--- src/rtl/regfile_write_bank.sv ---
// regfile_write_bank: 32-register write bank with handshake writes and clear sweep; REGFILE_BYTE_WRITE_EN enables byte writes
module regfile_write_bank #(
  parameter int DATA_W = 32,
  parameter int ADDR_W = 5,
  parameter int CNT_W = 16
) (
  input  logic                           clk,
  input  logic                           rst_n,
  input  logic                           wr_valid,
  output logic                           wr_ready,
  input  logic [ADDR_W-1:0]              waddr,
  input  logic [DATA_W-1:0]              din,
  input  logic [DATA_W/8-1:0]            ben,
  input  logic                           clr_req,
  output logic                           clr_busy,
  output logic [(2**ADDR_W)*DATA_W-1:0]  regs_flat,
  output logic [CNT_W-1:0]               wr_cnt
);
  localparam int NREGS = 2**ADDR_W;
  typedef enum logic {IDLE, CLEAR} state_t;
  state_t state;
  logic [ADDR_W-1:0] clr_ptr;
  logic [DATA_W-1:0] regs [NREGS];
  logic [DATA_W-1:0] wmask;
  assign wr_ready = state == IDLE && !clr_req;
  assign clr_busy = state == CLEAR;
`ifdef REGFILE_BYTE_WRITE_EN
  for (genvar b = 0; b < DATA_W/8; b++) begin : g_mask
    assign wmask[8*b +: 8] = {8{ben[b]}};
  end
`else
  logic unused_ben;
  assign unused_ben = ^ben;
  assign wmask = '1;
`endif
  for (genvar k = 0; k < NREGS; k++) begin : g_flat
    assign regs_flat[k*DATA_W +: DATA_W] = regs[k];
  end
  always_ff @(posedge clk) begin
    if (!rst_n) begin
      for (int i = 0; i < NREGS; i++) regs[i] <= '0;
      wr_cnt <= '0;
      state <= IDLE;
      clr_ptr <= ADDR_W'(1);
    end else if (state == IDLE) begin
      if (clr_req) begin
        state <= CLEAR;
        clr_ptr <= ADDR_W'(1);
      end else if (wr_valid && waddr != '0) begin
        regs[waddr] <= (regs[waddr] & ~wmask) | (din & wmask);
        wr_cnt <= wr_cnt + CNT_W'(1);
      end
    end else begin
      regs[clr_ptr] <= '0;
      clr_ptr <= clr_ptr + ADDR_W'(1);
      if (clr_ptr == '1) state <= IDLE;
    end
  end
endmodule

--- config.mk ---
export PLATFORM = asap7
export DESIGN_NAME = regfile_write_bank
export DESIGN_NICKNAME = d
export VERILOG_FILES = /design/src/rtl/regfile_write_bank.sv
export SDC_FILE = /design/constraint.sdc
export NUM_CORES = 1
export LEC_CHECK = 0
export BUFFER_PORTS_ARGS = -buffer_cell BUFx2_ASAP7_75t_R
export CAP_MARGIN = 20
export CORE_ASPECT_RATIO = 1.25
export CORE_MARGIN = 1
export CORE_UTILIZATION = 25
export CORNER = TC
export CTS_CLUSTER_SIZE = 25
export DETAILED_ROUTE_END_ITERATION = 8
export HOLD_SLACK_MARGIN = 15.0
export PLACE_DENSITY = 0.48
export SYNTH_ARGS = -nofsm -noshare
export SYNTH_HDL_FRONTEND = slang
export SYNTH_SLANG_ARGS = --single-unit
--- constraint.sdc ---
# times in ps, capacitances in fF
create_clock -name clk -period 890 [get_ports clk]
set_clock_uncertainty 20 [all_clocks]
set_input_delay 178 -clock clk [delete_from_list [all_inputs] [get_ports clk]]
set_output_delay 178 -clock clk [all_outputs]
set_load 2 [all_outputs]
# Word-level counts from Yosys, hierarchy flattened
# Memory sizes are Yosys's and may differ from the RTL's.
# Cells that the tools add are included.
[classes] add_sub_neg=2 n_eq_ne=1 muxes=20 bitwise=2 n_reduce_logical=8
[ops] operator="32-bit 2-to-1 mux" count=2
[ops] operator="32-bit OR reduction" count=2
[ops] operator="5-bit 2-to-1 mux" count=4
[ops] operator="16-bit by 1-bit adder with 16-bit output (second input constant)" count=1
[ops] operator="1-bit 2-to-1 mux" count=14
[ops] operator="5-bit by 1-bit adder with 5-bit output (second input constant)" count=1
[ops] operator="5-bit equality test (second input constant)" count=1
[ops] operator="5-bit nonzero test" count=1
[ops] operator="3-bit AND reduction" count=1
[ops] operator="1-bit logical AND" count=2
[ops] operator="1-bit inverter" count=2
[ops] operator="2-bit nonzero test" count=1
[ops] operator="1-bit zero test" count=1
[totals] reg_bits=22 ram_bits=1024 in_bits=45 output_inout_bits=1042 word_cells=37 memories=1
[mem_list] name="regs" depth=32 width=32 read_ports=32 rd_ports_with_merged_regs=0 wr=32 line_no="23" text="logic [DATA_W-1:0] regs [NREGS];"

# Logic depth before layout (Yosys ltp)
[depth] word_depth=10 mapped_depth=10 depth_no_buf=5

# Least setup slack after synthesis
# OpenSTA, ideal clock, no wires.
[synth_path] path_type="input to register" start="in waddr[4]" end="mem regs[13][10]" setup_ps=17.0 arrival_time_ps=410.2 required_ps=853.0 setup_slack_ps=442.8 cell_stages=8 n_path_buf=3 cell_sequence="OR5x1 -> AO31x2 -> OA211x2 -> BUFx6f -> BUFx12f -> NAND2x2 -> BUFx6f -> AO21x2"
[synth_rtl] element="start: declaration" line_no="11" text="input logic [ADDR_W-1:0] waddr,"
[synth_rtl] element="end: declaration" line_no="23"

==> run summary <==
The flow ran to the end, but the final reports show violations. The checks that failed: max-slew violations. The post-place instance area is 742 µm².

The data arrival at the endpoint of the critical path is 770 ps. The highest attainable clock frequency came out at 1410 MHz. The detailed router placed 53,300 vias in this run. For this design the static power due to leakage is 864 nW. The share of total power dissipated in combinational logic is 0.071. The share of total power in the clock network came out at 0.448. STA classifies the critical path startpoint as an input pin.

The width of the die is 48.7 µm. The pin slew with the least headroom to its limit came out at 357 ps. The clock network latency to the later pin of the worst-skew pair came out at 101 ps.

The overall fraction of global-route tracks in use is 0.105. The placement row count came out at 215. The required time at the endpoint of the critical path came out at 950 ps. The detailed-route wire length came out at 27,200 µm. The area share of xor/xnor cells in the synthesized design is 0.00235. The total iterations of the first detailed-routing run came out at 4. After clock tree synthesis, the clock-pin slew on the worst setup and hold paths is 16 ps. After layout, the worst setup slack is 180 ps. The DRC violation count after routing is 0.

Dividing the detail-routed wire length by the instance count gives 3.89 µm. The total placed cells including tap cells came out at 6,886. In the synthesized netlist the dominant register cell turns out to be DFFHQNx1_ASAP7_75t_R. The routability congestion estimate from global placement is 0.561.

The combinational family with the most area after synthesis is simple AND/OR/NAND/NOR gates. Setup repair after global routing left no endpoint under its margin. Power spread over the standard cell area amounts to 3780 mW/mm². Of the post-synthesis cell area, the dominant cell type holds 0.448. The post-DP HPWL is 17,700 µm. Of the total synthesized cell area, the portion taken by full adders, half adders and majority gates is 0. The top-level port count came out at 1,087. The H-tree depth reported by CTS came out at 2. The average cell area after synthesis came out at 0.120 µm². The number of hold-repair buffers added at the cts stage came out at 0. The startpoint identified for the worst register-to-register timing path is clr_busy$_SDFF_PN0_. The startpoint identified for the worst hold timing path is regs[0][13]$_SDFFCE_PN0P_. The count of buffers from port buffering is 1,082.

Of the synthesized area, sequential elements account for 0.448. The routed design could run at a clock period as short as 710 ps. The layout overhead on the synthesized area is 14.0%. Ranked by instance count, the synthesized netlist is headed by INVx1_ASAP7_75t_R (1,055), DFFHQNx1_ASAP7_75t_R (1,046), AND2x2_ASAP7_75t_R (910). The number of hold-slack violations in the final timing report came out at 0. The overall power of the completed layout came out at 2.94 mW. The number of sinks on the clock net came out at 1,046. The floorplan step set the die height to 60.4 µm. The worst setup path is captured at a flop. The placeable core area is 0.00271 mm². The CTS buffer count came out at 59. The async set-or-reset flop fraction in the synthesized netlist is 0. The capturing point of the worst reg2reg path is regs[24][24]$_SDFFCE_PN0P_. The clock tree root driver cell is BUFx16f_ASAP7_75t_R.

The worst-case vdd ir drop came out at 2000 µV. The worst slew margin relative to its limit came out at -0.116. The share of the clock period used by the worst path came out at 0.797. TritonCTS built the clock tree. The number of nets produced by synthesis is 5,742.

Summing every instance area after synthesis gives 681 µm². The share of layout cells above drive strength 1 came out at 0.379. The final number of max-transition violations is 71. The number of global-route vias before repair is 44,500. The initial detailed-routing violation count came out at 958. After detailed routing, the number of vias per cell comes to 7.61. The maximum root-to-sink buffer count is 3. The total setup violations reported at the end of the flow came out at 0. INVx1_ASAP7_75t_R is the most common cell in the netlist. Gates resized during post-CTS repair numbered 0. The die area is 0.00294 mm². The switching share of power is 0.244.

The number of cells produced by synthesis is 5,697. Once detail routing completed, the nets flagged for antenna violations numbered 0. The final cell count without fillers is 7,000. The number of setup buffers added after CTS is 0. The share of the synthesized area in compound gates (AO/OA/AOI/OAI) came out at 0.171. Yosys attributes the largest share of cell area to DFFHQNx1_ASAP7_75t_R (45%), AND2x2_ASAP7_75t_R (12%), AND3x1_ASAP7_75t_R (11%), AO21x1_ASAP7_75t_R (11%), INVx1_ASAP7_75t_R (6.8%).

For the worst flop-to-flop path, the logic depth is 7. The share of total power dissipated in sequential elements is 0.481. The global-route wire length before repair came out at 35,600 µm.

The register-to-register setup slack came out at 284 ps. The final-layout setup total negative slack came out at 0 ps. The power spent charging and discharging nets came out at 0.716 mW.

The path type of the worst min-delay path is flop to flop. The largest fanout on the critical path is 114. The cell area after layout is 777 µm².

For this run, the number of Yosys warnings is 1. The internal power of the cells totals 2.22 mW. The total grt overflow came out at 0. The number of antenna diodes in the final layout is 0. The layout net count is 6,459. The simple-gate portion of the synthesized area came out at 0.245. The setup path with the least slack is of type input pin to flop. The starting density of the core came out at 0.251. The number of synthesized register bits is 1,046.

The pin count of the biggest net entering global routing is 134. The tool flagged a number of max-cap violations equal to 0. The biggest area contributor in the post-synthesis netlist is DFFHQNx1_ASAP7_75t_R. Along the worst hold path, the cell count comes to 1. The worst hold path terminates at regs[0][13]$_SDFFCE_PN0P_.

At the placement stage, the worst setup path has a slack of 164 ps. The number of library cell types mapped by synthesis is 29.
## power by group through the flow
| stage | Sequential, mW | Combinational [mW] | Clock [mW] |
|---|---|---|---|
| floorplan | 1.46 | 0.145 | 0 |
| global placement | 1.46 | 0.209 | 0 |
| detailed placement | 1.46 | 0.210 | 0 |
| CTS | 1.42 | 0.210 | 1.32 |
| global route | 1.41 | 0.219 | 1.36 |
| finish | 1.41 | 0.209 | 1.32 |
## layout make-up
type                            instances  area [µm²]
Clock buffer                           87        30.1
Fill cell                           12400        1930
Timing Repair Buffer                 1197        92.0
Inverter                             1057        46.3
Clock inverter                         22        3.22
Multi-Input combinational cell       3053         285
Sequential cell                      1046         305
Tap cell                              538        15.7
## through the flow
| step | hold WS [ps] | utilization |
|---|---|---|
| after floorplan | 32.4 | - |
| after global placement | 34.6 | 0.274 |
| after detailed placement | 34.4 | 0.274 |
| after CTS | 34.8 | 0.286 |
| after global routing | 36.0 | 0.287 |
| final | 34.8 | 0.287 |
## cell usage in the layout (no fill, tap or decap), types with 5 or more instances in the layout
cell type             netlist  final
BUFx6f_ASAP7_75t_R         41     23
OA211x2_ASAP7_75t_R        18     18
AND3x1_ASAP7_75t_R        875    875
AND2x2_ASAP7_75t_R        910    910
AO21x2_ASAP7_75t_R        168    168
AND4x1_ASAP7_75t_R         13     13
NAND2x1_ASAP7_75t_R         9      9
BUFx10_ASAP7_75t_R          0     12
AO21x1_ASAP7_75t_R        832    832
BUFx16f_ASAP7_75t_R         0      7
DFFHQNx1_ASAP7_75t_R     1046   1046
XNOR2x2_ASAP7_75t_R        10     10
BUFx24_ASAP7_75t_R          0     59
INVx3_ASAP7_75t_R           0     10
OA21x2_ASAP7_75t_R          8      8
AOI211x1_ASAP7_75t_R      128    128
BUFx4f_ASAP7_75t_R         12      9
BUFx2_ASAP7_75t_R         377   1087
NOR2x1_ASAP7_75t_R         36     36
INVx1_ASAP7_75t_R        1055   1055
BUFx3_ASAP7_75t_R         107     85
AND5x1_ASAP7_75t_R          5      5
NAND2x2_ASAP7_75t_R        21     21
## logic make-up (layout without fill, tap and decap cells)
logic type / Yosys count / after routing
buffers and inverters: 1598 / 2363
DFF: 1046 / 1046
AOI/OAI and AO/OA: 1160 / 1160
xor gates and xnor gates: 10 / 10
and+or+nand+nor: 1883 / 1883
## metal layers
layer  part of all wire  GRT usage  up-vias  routed length (µm)
M1                    -          -    19200                   -
M2                 0.40      0.248    29700               11000
M3                 0.46      0.207     3606               12500
M4                 0.11     0.0429      689                2940
M5                0.029     0.0169        2                 789
M6              0.00022          0        0                   6
M7                    0          0        -                   0
## critical path, cell delays in order
cell and delay [ps]:
BUFx8_ASAP7_75t_R 34, INVx6_ASAP7_75t_R 104, OA211x2_ASAP7_75t_R 52, OA211x2_ASAP7_75t_R 75
BUFx6f_ASAP7_75t_R 51, AND3x1_ASAP7_75t_R 57, AO21x1_ASAP7_75t_R 18
## sequential cells by signal, summed over array words and instances (netlist names)
register / flops
regs: 1024
wr_cnt: 16
clr_ptr: 5
clr_busy: 1
## worst max path at each step
stage / slack (ps) / to / cells past startpoint / start
finish: 180 / regs[17][31]$_SDFFCE_PN0P_ / 7 / rst_n
global route: 208 / regs[21][18]$_SDFFCE_PN0P_ / 8 / rst_n
CTS: 286 / regs[29][25]$_SDFFCE_PN0P_ / 6 / rst_n
detailed placement: 164 / regs[15][9]$_SDFFCE_PN0P_ / 7 / rst_n
global placement: 163 / regs[15][10]$_SDFFCE_PN0P_ / 7 / rst_n
floorplan: 443 / regs[13][10]$_SDFFCE_PN0P_ / 8 / waddr[4]
(Power assumes the default switching activity.)
